==> src/rtl/qdrc_arb.sv <==
// Two-port round-robin arbiter in front of the QDR controller user interface.
// Issued reads are tagged in an in-order FIFO so returning data reaches its requester.
module qdrc_arb #(
    parameter int DATA_WIDTH   = 18,
    parameter int BW_WIDTH     = 2,
    parameter int ADDR_WIDTH   = 21,
    parameter int BURST_LENGTH = 4,
    parameter int TAG_DEPTH    = 16
) (
    input  logic                    clk,
    input  logic                    reset_n,
    input  logic                    p0_req,
    input  logic                    p0_rnw,
    input  logic [ADDR_WIDTH-1:0]   p0_addr,
    input  logic [2*DATA_WIDTH-1:0] p0_wr_data,
    input  logic [2*BW_WIDTH-1:0]   p0_wr_be,
    output logic                    p0_ack,
    output logic [2*DATA_WIDTH-1:0] p0_rd_data,
    output logic                    p0_rd_dvld,
    input  logic                    p1_req,
    input  logic                    p1_rnw,
    input  logic [ADDR_WIDTH-1:0]   p1_addr,
    input  logic [2*DATA_WIDTH-1:0] p1_wr_data,
    input  logic [2*BW_WIDTH-1:0]   p1_wr_be,
    output logic                    p1_ack,
    output logic [2*DATA_WIDTH-1:0] p1_rd_data,
    output logic                    p1_rd_dvld,
    input  logic                    phy_rdy,
    output logic                    usr_rd_strb,
    output logic                    usr_wr_strb,
    output logic [ADDR_WIDTH-1:0]   usr_addr,
    output logic [2*DATA_WIDTH-1:0] usr_wr_data,
    output logic [2*BW_WIDTH-1:0]   usr_wr_be,
    input  logic [2*DATA_WIDTH-1:0] usr_rd_data,
    input  logic                    usr_rd_dvld,
    output logic                    rd_orphan
);
    localparam int PTR_W = $clog2(TAG_DEPTH);
    localparam int CNT_W = PTR_W + 1;
    localparam logic [1:0] SPACING = 2'(BURST_LENGTH / 2 - 1);

    // Async assert, clk-synchronous release of the internal reset.
    logic [1:0] rst_sync_q;
    logic       rst_n;
    always_ff @(posedge clk or negedge reset_n) begin
        if (!reset_n) rst_sync_q <= '0;
        else          rst_sync_q <= {rst_sync_q[0], 1'b1};
    end
    assign rst_n = rst_sync_q[1];

    logic                    ack0_q, ack0_d, ack1_q, ack1_d;
    logic                    rd_strb_q, rd_strb_d, wr_strb_q, wr_strb_d;
    logic [ADDR_WIDTH-1:0]   addr_q, addr_d;
    logic [2*DATA_WIDTH-1:0] wdata_q, wdata_d, rdata_q, rdata_d;
    logic [2*BW_WIDTH-1:0]   be_q, be_d;
    logic                    dvld0_q, dvld0_d, dvld1_q, dvld1_d;
    logic                    orphan_q, orphan_d;
    logic                    last_q, last_d;
    logic [1:0]              spacing_q, spacing_d;
    logic [PTR_W-1:0]        wr_ptr_q, wr_ptr_d, rd_ptr_q, rd_ptr_d;
    logic [CNT_W-1:0]        count_q, count_d;
    logic                    tag_mem_q [TAG_DEPTH];

    logic fifo_full, can_issue, elig0, elig1, gnt0, gnt1, gnt_any, gnt_rnw;
    logic push, pop, head_tag;

    // Handshake: pN_req is held with stable fields until the one-cycle pN_ack;
    // the cycle carrying pN_ack is never eligible, so a held req cannot double-issue.
    assign fifo_full = (count_q == CNT_W'(TAG_DEPTH));
    assign can_issue = phy_rdy && (spacing_q == 2'd0);
    assign elig0     = p0_req && !ack0_q && can_issue && (!p0_rnw || !fifo_full);
    assign elig1     = p1_req && !ack1_q && can_issue && (!p1_rnw || !fifo_full);

    always_comb begin
        gnt0 = 1'b0;
        gnt1 = 1'b0;
        if (elig0 && elig1) begin
            gnt0 = last_q;
            gnt1 = !last_q;
        end else begin
            gnt0 = elig0;
            gnt1 = elig1;
        end
    end

    assign gnt_any  = gnt0 || gnt1;
    assign gnt_rnw  = gnt0 ? p0_rnw : p1_rnw;
    assign push     = gnt_any && gnt_rnw;
    assign pop      = usr_rd_dvld && (count_q != '0);
    assign head_tag = tag_mem_q[rd_ptr_q];

    always_comb begin
        ack0_d    = gnt0;
        ack1_d    = gnt1;
        rd_strb_d = push;
        wr_strb_d = gnt_any && !gnt_rnw;
        addr_d    = addr_q;
        wdata_d   = wdata_q;
        be_d      = be_q;
        last_d    = last_q;
        if (gnt_any) begin
            addr_d  = gnt0 ? p0_addr    : p1_addr;
            wdata_d = gnt0 ? p0_wr_data : p1_wr_data;
            be_d    = gnt0 ? p0_wr_be   : p1_wr_be;
            last_d  = gnt1;
        end
        spacing_d = spacing_q;
        if (gnt_any)                spacing_d = SPACING;
        else if (spacing_q != 2'd0) spacing_d = spacing_q - 2'd1;
        wr_ptr_d = push ? wr_ptr_q + PTR_W'(1) : wr_ptr_q;
        rd_ptr_d = pop  ? rd_ptr_q + PTR_W'(1) : rd_ptr_q;
        count_d  = count_q;
        if (push && !pop)      count_d = count_q + CNT_W'(1);
        else if (!push && pop) count_d = count_q - CNT_W'(1);
        dvld0_d  = pop && !head_tag;
        dvld1_d  = pop && head_tag;
        rdata_d  = pop ? usr_rd_data : rdata_q;
        orphan_d = orphan_q || (usr_rd_dvld && (count_q == '0));
    end

    always_ff @(posedge clk or negedge rst_n) begin
        if (!rst_n) begin
            ack0_q    <= 1'b0;
            ack1_q    <= 1'b0;
            rd_strb_q <= 1'b0;
            wr_strb_q <= 1'b0;
            addr_q    <= '0;
            wdata_q   <= '0;
            be_q      <= '0;
            last_q    <= 1'b1;
            spacing_q <= 2'd0;
            wr_ptr_q  <= '0;
            rd_ptr_q  <= '0;
            count_q   <= '0;
            dvld0_q   <= 1'b0;
            dvld1_q   <= 1'b0;
            rdata_q   <= '0;
            orphan_q  <= 1'b0;
        end else begin
            ack0_q    <= ack0_d;
            ack1_q    <= ack1_d;
            rd_strb_q <= rd_strb_d;
            wr_strb_q <= wr_strb_d;
            addr_q    <= addr_d;
            wdata_q   <= wdata_d;
            be_q      <= be_d;
            last_q    <= last_d;
            spacing_q <= spacing_d;
            wr_ptr_q  <= wr_ptr_d;
            rd_ptr_q  <= rd_ptr_d;
            count_q   <= count_d;
            dvld0_q   <= dvld0_d;
            dvld1_q   <= dvld1_d;
            rdata_q   <= rdata_d;
            orphan_q  <= orphan_d;
        end
    end

    // Tag storage needs no reset: the pointers and count define validity.
    always_ff @(posedge clk) begin
        if (push) tag_mem_q[wr_ptr_q] <= gnt1;
    end

    assign p0_ack      = ack0_q;
    assign p1_ack      = ack1_q;
    assign usr_rd_strb = rd_strb_q;
    assign usr_wr_strb = wr_strb_q;
    assign usr_addr    = addr_q;
    assign usr_wr_data = wdata_q;
    assign usr_wr_be   = be_q;
    assign p0_rd_dvld  = dvld0_q;
    assign p1_rd_dvld  = dvld1_q;
    assign p0_rd_data  = rdata_q;
    assign p1_rd_data  = rdata_q;
    assign rd_orphan   = orphan_q;
endmodule

==> config.mk <==
export PLATFORM = asap7
export DESIGN_NAME = qdrc_arb
export DESIGN_NICKNAME = d
export VERILOG_FILES = /design/src/rtl/qdrc_arb.sv
export SDC_FILE = /design/constraint.sdc
export NUM_CORES = 1
export LEC_CHECK = 0
export ABC_AREA = 1
export BUFFER_PORTS_ARGS = -buffer_cell BUFx2_ASAP7_75t_R
export CAP_MARGIN = 20
export CORE_ASPECT_RATIO = 1.25
export CORE_MARGIN = 1
export CORE_UTILIZATION = 50
export CORNER = WC
export CTS_CLUSTER_DIAMETER = 25
export DETAILED_ROUTE_END_ITERATION = 12
export PLACE_DENSITY = 0.92
export SLEW_MARGIN = 10
export SYNTH_ARGS = -nofsm -noshare
export SYNTH_HDL_FRONTEND = slang
export SYNTH_SLANG_ARGS = --single-unit
==> constraint.sdc <==
# times in ps, capacitances in fF
create_clock -name clk -period 1560 [get_ports clk]
set_input_delay 156 -clock clk [delete_from_list [all_inputs] [get_ports clk]]
set_output_delay 156 -clock clk [all_outputs]
set_load 0.5 [all_outputs]
# Yosys cells after proc, flatten, opt, wreduce, memory -nomap -nowiden
# Memories as Yosys holds them, arrays and structs flattened.
# Index checks and enable logic that the tools add are counted.
[totals]
n_memories = 1
mem_bits_rw = 16
output_inout_bits = 140
regBits = 122
[op_classes]
n_eq_ne = 1
reduce_logical = 36
n_addsub = 5
muxes = 12
[memory_table]
columns = ["memory", "depth", "word_bits", "rd", "rd_clocked_by_memory_dff", "write_ports", "line", "source"]
rows = [
  ["tag_mem_q", 16, 1, 1, 0, 1, "62", "logic tag_mem_q [TAG_DEPTH];"],
]
[op_table]
columns = ["cell", "n"]
rows = [
  ["$mux W36", 1],
  ["$mux W21", 1],
  ["$logic_and A1 B1 Y1", 16],
  ["$logic_not A1 Y1", 10],
  ["$mux W5", 2],
  ["$add A4 B1 Y4 const B", 2],
  ["$reduce_bool A2 Y1", 3],
  ["$add A5 B1 Y5 const B", 1],
  ["$eq A5 B5 Y1 const B", 1],
  ["$logic_not A5 Y1", 1],
  ["$mux W1", 5],
  ["$reduce_bool A5 Y1", 1],
  ["$sub A5 B1 Y5 const B", 1],
  ["$logic_or A1 B1 Y1", 4],
  ["$mux W2", 2],
  ["$mux W4", 1],
  ["$logic_not A2 Y1", 1],
  ["$sub A2 B1 Y2 const B", 1],
]

# Logic depth before layout (Yosys ltp)
# Gate-level depths: netlist of the first run.
[logic_depth]
depth_word = 12
ltp_mapped = 17

# Least setup slack after synthesis of the first run
# OpenSTA, ideal clock, no wires.
[synth_timing]
path_kind = "input to register"
start = "input port phy_rdy"
end = "register count_q[3]"
path_slack_ps = 804.8
cell_stages = 16
t_arrival_ps = 720.6
t_required_ps = 1525.5
cell_sequence = "INVx1 > NOR2x2 > NAND2x1 > AOI21x1 > OAI21x1 > NAND2x1 > AOI21x1 > BUFx6f > NAND2x2 > INVx1 > FAx1 > FAx1 > AND2x2 > NAND2x1 > NAND2x1 > XNOR2x2"
[synth_between]
elab_chain_len = 10
word_cells_on_any_way = 16
cone_classes = "mux: 4; reduce/logical: 12"
[synth_rtl]
columns = ["item", "line", "source"]
rows = [
  ["start: declaration", "28", "input logic phy_rdy,"],
  ["$logic_and A1 B1 Y1 *", "70", "assign can_issue = phy_rdy && (spacing_q == 2'd0);"],
  ["$logic_and A1 B1 Y1, on equally long branches (2 in a row)", "71, 72", ""],
  ["$logic_and A1 B1 Y1", "77", "if (elig0 && elig1) begin"],
  ["$mux W1", "77", ""],
  ["$mux W1 / $logic_or A1 B1 Y1 (equally long branches)", "87, 86", ""],
  ["$logic_and A1 B1 Y1 *", "88", "assign push = gnt_any && gnt_rnw;"],
  ["via push", "65", "logic push, pop, head_tag;"],
  ["$logic_not A1 Y1", "114", "else if (!push && pop) count_d = count_q - CNT_W'(1);"],
  ["$logic_and A1 B1 Y1", "114", ""],
  ["$reduce_bool A2 Y1 (no source line)", "n/a", ""],
  ["end signal: assignment", "151", "count_q <= count_d;"],
  ["end: declaration", "61", "logic [CNT_W-1:0] count_q, count_d;"],
]
# The timed path passes the listed nets; every way through them passes the cells marked *.
# A chain may end at the register's enable or synchronous reset.

# Worst setup path after layout of the first run
[layout_timing]
start = "register count_q[1]"
end = "register count_q[3]"
[layout_between]
elab_chain_len = 11
word_cells_on_any_way = 23
cone_classes = "add/sub: 2; eq/ne: 1; mux: 5; reduce/logical: 15"
[layout_rtl]
columns = ["item", "line", "source"]
rows = [
  ["$eq A5 B5 Y1", "69", "assign fifo_full = (count_q == CNT_W'(TAG_DEPTH));"],
  ["$logic_not A1 Y1", "71, 72", ""],
  ["$logic_or A1 B1 Y1, on equally long branches", "71, 72", ""],
  ["$logic_and A1 B1 Y1, on equally long branches", "71, 72", ""],
  ["$logic_and A1 B1 Y1", "77", ""],
  ["$mux W1", "77", ""],
  ["$mux W1 / $logic_or A1 B1 Y1 (equally long branches)", "87, 86", ""],
  ["$logic_and A1 B1 Y1", "88", ""],
  ["$logic_not A1 Y1", "114", ""],
  ["$logic_and A1 B1 Y1", "114", ""],
  ["$reduce_bool A2 Y1 (no source line)", "n/a", ""],
]
# Parallel ways exist; a longest one is shown, timed or not. The select of a mux whose other input is x is not followed.

==> out/metrics.yaml, run 1 <==
status: "finished clean"
r2r-start: "count_q[1]$_DFFE_PN0P_"
io_buffers: 305
ir_drop_uv: 1150
fillers: 984
total_leakage_power_nw: 1300
synth_area_leader_cell: "DFFASRHQNx1"
slew_violations: 0
grt_first_pass_wirelength_um: 3860
finClkSkew_ps: 8.08
placed_area_um2: 132
tns_ps: 0
wl_um: 2530
max_freq_mhz: 971
register_area_um2: 50.9
dp_hpwl_um: 1900
required_ps: 1650
clk_latency_ps: 123
multiInputGateArea_um2: 42.8
cts-htree-levels: 4
grt_max_degree: 81
clkTransAtPathRegs_ps: 24
cts_tree: "done"
antenna_left: 0
synthCells: 782
initial_core_util_pct: 50.5
ctsHoldBuffers: 0
die_w_um: 15.0
ys_types: 29
p_int_mw: 0.247
clockBufferDepth: 2
rows: 60
combPwrFrac_pct: 41.3
route.detailed.drc: 0
syn2layout_area_growth_pct: 31.7
final_common_cell: "BUFx2"
critPathLaunch: "count_q[1]$_DFFE_PN0P_"
cts.repair.resized: 0
drive_gt1_share_pct: 32.8
rsz0062_at_grt: "false"
swShare_pct: 35.3
worst_pin_slew_ps: 247
first_pass_iters: 4
power.share.sequential_pct: 37.6
grt_pass1_vias: 7747
die_y_um: 18.3
end_kind: "register"
viasPerCell: 6.46
crit_fanout: 29
final_nets: 1328
hold_class: "in2async"
drtIter0Drc: 232
cts-buffers-inserted: 17
coreArea_um2: 210
gr-total-overflow: 0
setup-violations-final: 0
synth_area_um2: 106
yosysWarnings: 1
start_kind: "register"
hold_viol: 0
ios: 306
yosys_register_bits: 138
pwr-share-clk_pct: 21.1
cts_root_buffer: "BUFx4"
fin_crit_ps: 1030
pre_cts_ws_ps: 500
syn-mean-instance-area_um2: 0.136
seq_area_frac_synth_pct: 48.0
relSlewSlack_pct: 22.7
critPathKind: "reg2reg"
power.switching_mw: 0.135
yosysTopAreaCellShare_pct: 43.6
gp_congestion: 0.568
die_area_um2: 275
cap_violations: 0
p_per_area_mw_per_mm2: 2750
routed-via-count: 8353
worst_slack_ps: 530
cts_num_sinks: 138
synthTopCellsByArea: "DFFASRHQNx1 (44%), AO21x1 (15%), AO22x1 (7.5%), INVx1 (5.9%), BUFx2 (5.2%)"
period_share_pct: 66.0
most-common-layout-cells: "BUFx2 (307), AO21x1 (176), INVx1 (143)"
worstPathArrival_ps: 1119
cts_setup_buffers: 0
grt_use_total_pct: 10.8
final_area_um2: 140
antenna-diode-count: 0
total_power_mw: 0.384
routedWlPerCell_um: 1.96
-- logic make-up (layout without fill, tap and decap cells) --
kind of cell	after synthesis	count (layout)	share of synthesized area, %
DFF	138	138	48.0
other	1	123	0.0412
adders and majority gates	2	2	0.385
and+or+nand+nor	125	125	11.8
AOI/OAI and AO/OA	283	283	27.1
xor gates and xnor gates	7	7	1.06
buffers and inverters	226	495	11.7
-- worst max-delay path, cell delays in order (launching register included) --
cell and delay [ps]:
DFFASRHQNx1 119, NAND2x1 46, NOR3x1 39, AOI21x1 122
BUFx2 129, OAI21x1 53, NAND2x1 37, AOI21x1 76
NAND2x2 75, INVx1 34, FAx1 63, FAx1 58
AND2x2 49, NAND2x1 21, NAND2x1 19, XNOR2x2 44
-- flip-flops by register name, indices dropped and copies added (netlist names), 2 cells and up --
register     flops
p0_rd_data      36
usr_wr_data     36
usr_addr        21
tag_mem_q       16
count_q          5
rd_ptr_q         4
usr_wr_be        4
wr_ptr_q         4
rst_sync_q       2
spacing_q        2
-- worst paths after layout --
path                            depth (start not counted)                          to  slack, ps
worst min-delay path                                    1     rst_sync_q[0]$_DFF_PN0_         18
worst max register to register                         15      count_q[3]$_DFFE_PN0P_        530
max in group asynchronous                               2          last_q$_DFFE_PN1P_       1179
worst min register to register                          1     rst_sync_q[1]$_DFF_PN0_         68
worst max-delay path                                   15      count_q[3]$_DFFE_PN0P_        530
min in group clk                                        2  p0_rd_data[16]$_DFFE_PN0P_         62
-- cells in the mapped netlist (all sizes together) --
cell type	number
OA21	2
NAND2	39
NOR3	2
BUF	78
AO21	176
AND3	2
AOI21	10
XOR2	6
OR3	7
TIEHI	1
INV	148
FA	2
DFFASRHQN	122
NOR2	55
AND2	10
OA211	3
AO22	61
XNOR2	1
OAI21	31
DFFHQN	16
NAND3	10
-- layout make-up --
| type | instances | share of cell area (%) |
|---|---|---|
| inverters | 148 | 4.74 |
| multi-input cells | 417 | 30.6 |
| flip-flops and latches | 138 | 36.4 |
| tie cells | 123 | 3.85 |
| clock inverters | 14 | 2.15 |
| well taps | 120 | 2.50 |
| repair buffers | 315 | 17.2 |
| clock buffers | 18 | 2.56 |
-- per-layer routing --
layer	track usage (%)	wire [um]	vias up
M1	-	-	3128
M2	21.6	762	4261
M7	0	0	-
M5	6.78	266	4
M3	21.2	1200	709
M4	4.10	297	251
M6	0	0	0
-- power by group through the flow --
stage               logic, mW  registers [mW]  clock network [mW]
finish                  0.158           0.144              0.0810
floorplan               0.112           0.144                   0
detailed placement      0.156           0.146                   0
global route            0.166           0.146              0.0845
CTS                     0.157           0.144              0.0817
global placement        0.154           0.145                   0
-- per-stage QoR --
| stage | std cells | hold slack, ps | utilization, % |
|---|---|---|---|
| global placement | 1257 | 68.4 | 62.9 |
| detailed placement | 1257 | 68.7 | 62.9 |
| CTS | 1289 | 14.9 | 66.0 |
| floorplan | 904 | 67.2 | - |
| finish | 1293 | 18.3 | 66.6 |
| global route | 1293 | 9.85 | 66.6 |
Power figures use the tool's default switching activity.
==> run 2: changes to the inputs <==
==> constraint.sdc (replaced) <==
# times in ps, capacitances in fF
create_clock -name clk -period 950 [get_ports clk]
set_input_delay 95 -clock clk [delete_from_list [all_inputs] [get_ports clk]]
set_output_delay 95 -clock clk [all_outputs]
set_load 0.5 [all_outputs]
==> run 2 against run 1 <==
Against the previous run:
- cell count rose by 2.8%
- power is 61% higher
- largest cell class unchanged
- global-route usage increased by 0.37 points
- worst setup slack worse by 310 ps
- clock-buffer cell count is 1 lower
- worst hold slack worse by 12 ps
- cell area is 0.38% higher
- sequential share of layout area shrank 0.14 points
- register-to-register slack worse by 310 ps
==> out/metrics.yaml, run 2 (synthesis gave the netlist of run 1 again) <==
final_cell_count_no_fill: 1329  # was 1,293
antenna-diode-count: 0  # unchanged
die_y_um: 18.3  # unchanged
initial_core_util_pct: 50.5  # unchanged
swShare_pct: 35.1  # was 35.3%
grt_use_total_pct: 11.2  # was 10.8%
required_ps: 1040  # was 1650 ps
grt_pass1_vias: 8233  # was 7,747
hold_start: "usr_rd_dvld"
grt_max_degree: 125  # was 81
clockBufferDepth: 2  # unchanged
syn2layout_area_growth_pct: 32.2  # was 31.7%
power.share.sequential_pct: 38.3  # was 37.6%
fin_crit_ps: 734  # was 1030 ps
antenna_left: 0  # unchanged
wl_um: 2610  # was 2530 um
end_kind: "register"  # unchanged
r2r-start: "count_q[1]$_DFFE_PN0P_"  # unchanged
worst_pin_slew_ps: 276  # was 247 ps
die_w_um: 15.0  # unchanged
cts-buffers-inserted: 17  # unchanged
rsz0062_at_grt: "false"  # unchanged
dp_hpwl_um: 1930  # was 1900 um
finClkSkew_ps: 10.5  # was 8.08 ps
start_kind: "register"  # unchanged
setup-violations-final: 0  # unchanged
max_freq_mhz: 1360  # was 971 MHz
io_buffers: 305  # unchanged
cts-htree-levels: 4  # unchanged
final_nets: 1366  # was 1,328
viasPerCell: 6.47  # was 6.46
crit_fanout: 8  # was 29
fillers: 1041  # was 984
ios: 306  # unchanged
die_area_um2: 275  # unchanged
combPwrFrac_pct: 42.2  # was 41.3%
grt_first_pass_wirelength_um: 4010  # was 3860 um
tns_ps: 0  # unchanged
cts_num_sinks: 138  # unchanged
total_leakage_power_nw: 1310  # was 1300 nW
status: "finished clean"  # unchanged
post-route-util_pct: 66.8  # was 66.6%
power.switching_mw: 0.217  # was 0.135 mW
slowest_stage: "DFFASRHQNx1"  # was BUFx2
cts_tree: "done"  # unchanged
ir_drop_uv: 1760  # was 1150 uV
cap_violations: 0  # unchanged
first_pass_iters: 4  # unchanged
most-common-layout-cells: "BUFx2 (347), AO21x1 (176), INVx1 (143)"  # was BUFx2 (307), AO21x1 (176), INVx1 (143)
rows: 60  # unchanged
p_per_area_mw_per_mm2: 4410  # was 2750 mW/mm^2
routedWlPerCell_um: 1.96  # about the same
drive_gt1_share_pct: 34.8  # was 32.8%
cts.repair.resized: 0  # unchanged
hold_depth: 2
dp_cells: 1259  # was 1,257
path_common_cell: "NAND2x1"  # unchanged
clk_latency_ps: 125  # was 123 ps
relSlewSlack_pct: 13.8  # was 22.7%
path_cells: "NAND2x1, NOR3x1, AOI21x1, OAI21x1, NAND2x1, AOI21x1, NAND2x2, INVx1, FAx1, FAx1, AND2x2, NAND2x1, NAND2x1, XNOR2x2"  # was NAND2x1, NOR3x1, AOI21x1, BUFx2, OAI21x1, NAND2x1, AOI21x1, NAND2x2, INVx1, FAx1, FAx1, AND2x2, NAND2x1, NAND2x1, XNOR2x2
hold_viol: 0  # unchanged
pwr-share-clk_pct: 19.5  # was 21.1%
slew_violations: 0  # unchanged
clkTransAtPathRegs_ps: 23  # was 24 ps
p_int_mw: 0.400  # was 0.247 mW
worstPathArrival_ps: 824  # was 1119 ps
coreArea_um2: 210  # unchanged
route.detailed.drc: 0  # unchanged
critPathKind: "reg2reg"  # unchanged
hold_class: "in2reg"  # was in2async
drtIter0Drc: 186  # was 232
gr-total-overflow: 0  # unchanged
gp_congestion: 0.572  # was 0.568
period_share_pct: 77.3  # was 66.0%
r2r_cells: 14  # was 15
routed-via-count: 8601  # was 8,353
critPathLaunch: "count_q[1]$_DFFE_PN0P_"  # unchanged
cts_root_buffer: "BUFx4"  # unchanged
final_common_cell: "BUFx2"  # unchanged
cpPeakStageDelay_ps: 121  # was 129 ps
==> run 2: cell count changes in the layout (fill, tap and decap cells not counted), moves of 2 or more <==
| cell | previous run | this run |
|---|---|---|
| CKINVDCx5p33 | 5 | 1 |
| BUFx2 | 307 | 347 |
| INVx3 | 4 | 9 |
| CKINVDCx6p67 | 2 | 0 |
| BUFx16f | 2 | 0 |
| BUFx12f | 2 | 0 |
==> run 2: worst max-delay path: cells and delay by family (launching register included) <==
family,cells,cell delay (ps)
AOI/OAI and AO/OA,3,116
xor gates and xnor gates,1,43
adders and majority gates,2,127
buffers and inverters,1,33
DFF,1,121
and+or+nand+nor,7,257
==> run 2: power by group through the flow <==
stage          logic (mW)  clock network [mW]  registers [mW]
6_report            0.261               0.121           0.237
3_3_place_gp        0.252                   0           0.238
2_1_floorplan       0.184                   0           0.235
4_1_cts             0.259               0.122           0.236
3_5_place_dp        0.256                   0           0.239
5_1_grt             0.275               0.126           0.239
==> run 2: per-stage QoR <==
stage	hold slack, ps	area (um^2)	worst slack [ps]	total power, mW
CTS	0.273	139	216	0.618
finish	6.31	140	216	0.619
detailed placement	69.8	132	228	0.495
floorplan	66.8	111	132	0.419
global route	1.69	140	179	0.640
global placement	68.5	132	249	0.490
==> run 2: worst paths after layout <==
| kind | end | slack [ps] |
|---|---|---|
| max | count_q[3]$_DFFE_PN0P_ | 216 |
| max in group asynchronous | usr_wr_data[2]$_DFFE_PN0P_ | 593 |
| max reg2reg | count_q[3]$_DFFE_PN0P_ | 216 |
| min | rd_orphan$_DFF_PN0_ | 6 |
| min in group asynchronous | rst_sync_q[1]$_DFF_PN0_ | 27 |
| min reg2reg | rst_sync_q[1]$_DFF_PN0_ | 70 |
==> run 2: final cells by class <==
| cell class | count | area [um^2] | share of cell area, % |
|---|---|---|---|
| timing repair buffer | 353 | 26.3 | 18.8 |
| tap | 120 | 3.50 | 2.49 |
| tie | 123 | 5.38 | 3.84 |
| multi-input combinational | 417 | 42.8 | 30.5 |
| inverter | 148 | 6.62 | 4.72 |
| clock inverter | 13 | 1.40 | 0.998 |
| clock buffer | 17 | 3.37 | 2.40 |
| sequential | 138 | 50.9 | 36.3 |
==> run 2: layer usage <==
metal  routed length (um)  vias to the layer above  global-route usage, %
M1                      -                     3201                      -
M2                    760                     4454                   21.4
M3                   1280                      695                   22.7
M4                    306                      251                   4.30
M5                    261                        0                   6.89
M6                      0                        0                      0
M7                      0                        -                      0
==> run 2: timing repair <==
action | in CTS | in global routing
setup buffers | 0 | 0
endpoints found under the hold margin | 30 | 8
hold buffers | 31 | 8
==> run 3: changes to the inputs <==
--- a/config.mk
+++ b/config.mk
@@ -10,11 +10,11 @@
 export CAP_MARGIN = 20
 export CORE_ASPECT_RATIO = 1.25
 export CORE_MARGIN = 1
-export CORE_UTILIZATION = 50
+export CORE_UTILIZATION = 46
 export CORNER = WC
 export CTS_CLUSTER_DIAMETER = 25
 export DETAILED_ROUTE_END_ITERATION = 12
-export PLACE_DENSITY = 0.92
+export PLACE_DENSITY = 0.89
 export SLEW_MARGIN = 10
 export SYNTH_ARGS = -nofsm -noshare
 export SYNTH_HDL_FRONTEND = slang
==> constraint.sdc (replaced) <==
# times in ps, capacitances in fF
create_clock -name clk -period 600 [get_ports clk]
set_input_delay 60 -clock clk [delete_from_list [all_inputs] [get_ports clk]]
set_output_delay 60 -clock clk [all_outputs]
set_load 0.5 [all_outputs]
==> run 3 against run 2 <==
Against the previous run:
- combinational power increased by 90%
- cell count increased by 15%
- clock skew decreased by 1.4 ps
- via count increased by 11%
- the run now ends with setup timing unresolved
- core utilization increased by 1.7 points
- largest cell class unchanged
- cell area increased by 11%
- non-clock buffer count increased by 198
==> out/metrics.yaml, run 3 (synthesis gave the netlist of run 1 again) <==
grt_max_degree: 91  # was 125
hold_viol: 0  # unchanged
final_area_um2: 155  # was 140 um^2
die_y_um: 19.0  # was 18.3 um
antenna_left: 0  # unchanged
cts-htree-levels: 4  # unchanged
pre_cts_ws_ps: -32.4  # was 228 ps
die_area_um2: 296  # was 275 um^2
slew_violations: 0  # unchanged
dr_wl_m3_um: 1530  # was 1280 um
io_buffers: 305  # unchanged
dp_hpwl_um: 1920  # was 1930 um
ios: 306  # unchanged
drtIter0Drc: 180  # was 186
final_common_cell: "BUFx2"  # unchanged
viasPerCell: 6.25  # was 6.47
dp_cells: 1285  # was 1,259
first_pass_iters: 4  # unchanged
rows: 62  # was 60
max_freq_mhz: 1640  # was 1360 MHz
critPathKind: "reg2reg"  # unchanged
final_nets: 1564  # was 1,366
setup-violations-final: 1  # was 0
clk_latency_ps: 124  # was 125 ps
clockBufferDepth: 2  # unchanged
failed_checks: "setup timing"
route.detailed.drc: 0  # unchanged
grt_first_pass_wirelength_um: 4540  # was 4010 um
gr-total-overflow: 0  # unchanged
die_w_um: 15.6  # was 15.0 um
relSlewSlack_pct: 12.2  # was 13.8%
worst_slack_ps: -11.5  # was 216 ps
crit_fanout: 3  # was 8
fin_crit_ps: 612  # was 734 ps
coreArea_um2: 227  # was 210 um^2
gp_congestion: 0.553  # was 0.572
cts-buffers-inserted: 17  # unchanged
worst_pin_slew_ps: 281  # was 276 ps
timing.hold.ws_ps: 11.3  # was 6.31 ps
placed_area_um2: 134  # was 132 um^2
rsz0062_at_grt: "true"  # was false
required_ps: 690  # was 1040 ps
routedWlPerCell_um: 1.91  # was 1.96 um
start_kind: "register"  # unchanged
tns_ps: -11.5  # was 0 ps
final_cell_count_no_fill: 1533  # was 1,329
syn2layout_area_growth_pct: 46.5  # was 32.2%
worstPathArrival_ps: 701  # was 824 ps
cts_num_sinks: 138  # unchanged
drive_gt1_share_pct: 44.1  # was 34.8%
m4_wirelength_um: 302  # was 306 um
grt_pass1_vias: 9421  # was 8,233
hold_class: "in2async"  # was in2reg
post-route-util_pct: 68.5  # was 66.8%
wl_um: 2930  # was 2610 um
clkTransAtPathRegs_ps: 24  # was 23 ps
antenna-diode-count: 0  # unchanged
total_leakage_power_nw: 1540  # was 1310 nW
end_kind: "register"  # unchanged
grt_use_total_pct: 11.8  # was 11.2%
most-common-layout-cells: "BUFx2 (538), AO21x1 (176), INVx1 (142)"  # was BUFx2 (347), AO21x1 (176), INVx1 (143)
cts_root_buffer: "BUFx4"  # unchanged
cts_tree: "done"  # unchanged
drt-m2-wl_um: 850  # was 760 um
initial_core_util_pct: 46.8  # was 50.5%
status: "complete, but fails checks"  # was finished clean
p_per_area_mw_per_mm2: 6980  # was 4410 mW/mm^2
finClkSkew_ps: 9.06  # was 10.5 ps
ir_drop_uv: 3100  # was 1760 uV
period_share_pct: 102  # was 77.3%
total_power_mw: 1.08  # was 0.619 mW
top_layer: "M6"  # was M5
routed-via-count: 9588  # was 8,601
cap_violations: 0  # unchanged
[run 3: cell type report]
type                            count  area (um^2)
Fill cell                         989         71.4
Tap cell                          124         3.62
Tie cell                          123         5.38
Clock buffer                       25         4.68
Sequential cell                   138         50.9
Inverter                          148         6.65
Timing Repair Buffer              551         40.8
Multi-Input combinational cell    417         42.8
Clock inverter                      7        0.627
[run 3: per-layer routing]
layer | track usage (%) | vias up
M1 | - | 3599
M2 | 22.5 | 5008
M3 | 25.8 | 744
M4 | 3.04 | 235
M5 | 5.87 | 2
M6 | 0.699 | 0
M7 | 0 | -
[run 3: final timing paths]
| check | from | endpoint | slack, ps | cells after the start |
|---|---|---|---|---|
| worst max-delay path | spacing_q[0]$_DFFE_PN0P_ | count_q[3]$_DFFE_PN0P_ | -12 | 15 |
| min in group clk | usr_rd_data[29] | p0_rd_data[29]$_DFFE_PN0P_ | 19 | 4 |
| worst max register to register | spacing_q[0]$_DFFE_PN0P_ | count_q[3]$_DFFE_PN0P_ | -12 | 15 |
| max in group asynchronous | rst_sync_q[1]$_DFF_PN0_ | p0_rd_data[35]$_DFFE_PN0P_ | 250 | 2 |
| worst min-delay path | reset_n | rst_sync_q[0]$_DFF_PN0_ | 11 | 5 |
| worst min register to register | rst_sync_q[0]$_DFF_PN0_ | rst_sync_q[1]$_DFF_PN0_ | 68 | 1 |
[run 3: timing repair]
action	CTS	global route
endpoints found under the hold margin	100	0
pin swaps	10	3
setup buffers	8	8
resized for setup	5	2
setup endpoints to repair	11	8
hold buffers	200	0
[run 3: report_power, final]
group | switching (mW) | total (mW) | internal [mW]
Clock | 0.0860 | 0.216 | 0.129
Sequential | 0.0458 | 0.372 | 0.326
Combinational | 0.232 | 0.497 | 0.263
[run 3: worst max-delay path: stages, from the launching register on]
cell         delay (ps)
DFFASRHQNx1         105
NAND2x2              41
NOR2x2               28
AND2x4               34
OAI21x1              13
AOI21x1              23
NAND2x1              32
AOI21x1              28
NAND2x2              23
INVx2                14
FAx1                 50
FAx1                 56
AND2x2               46
NAND2x1              21
NAND2x1              21
XNOR2x2              44
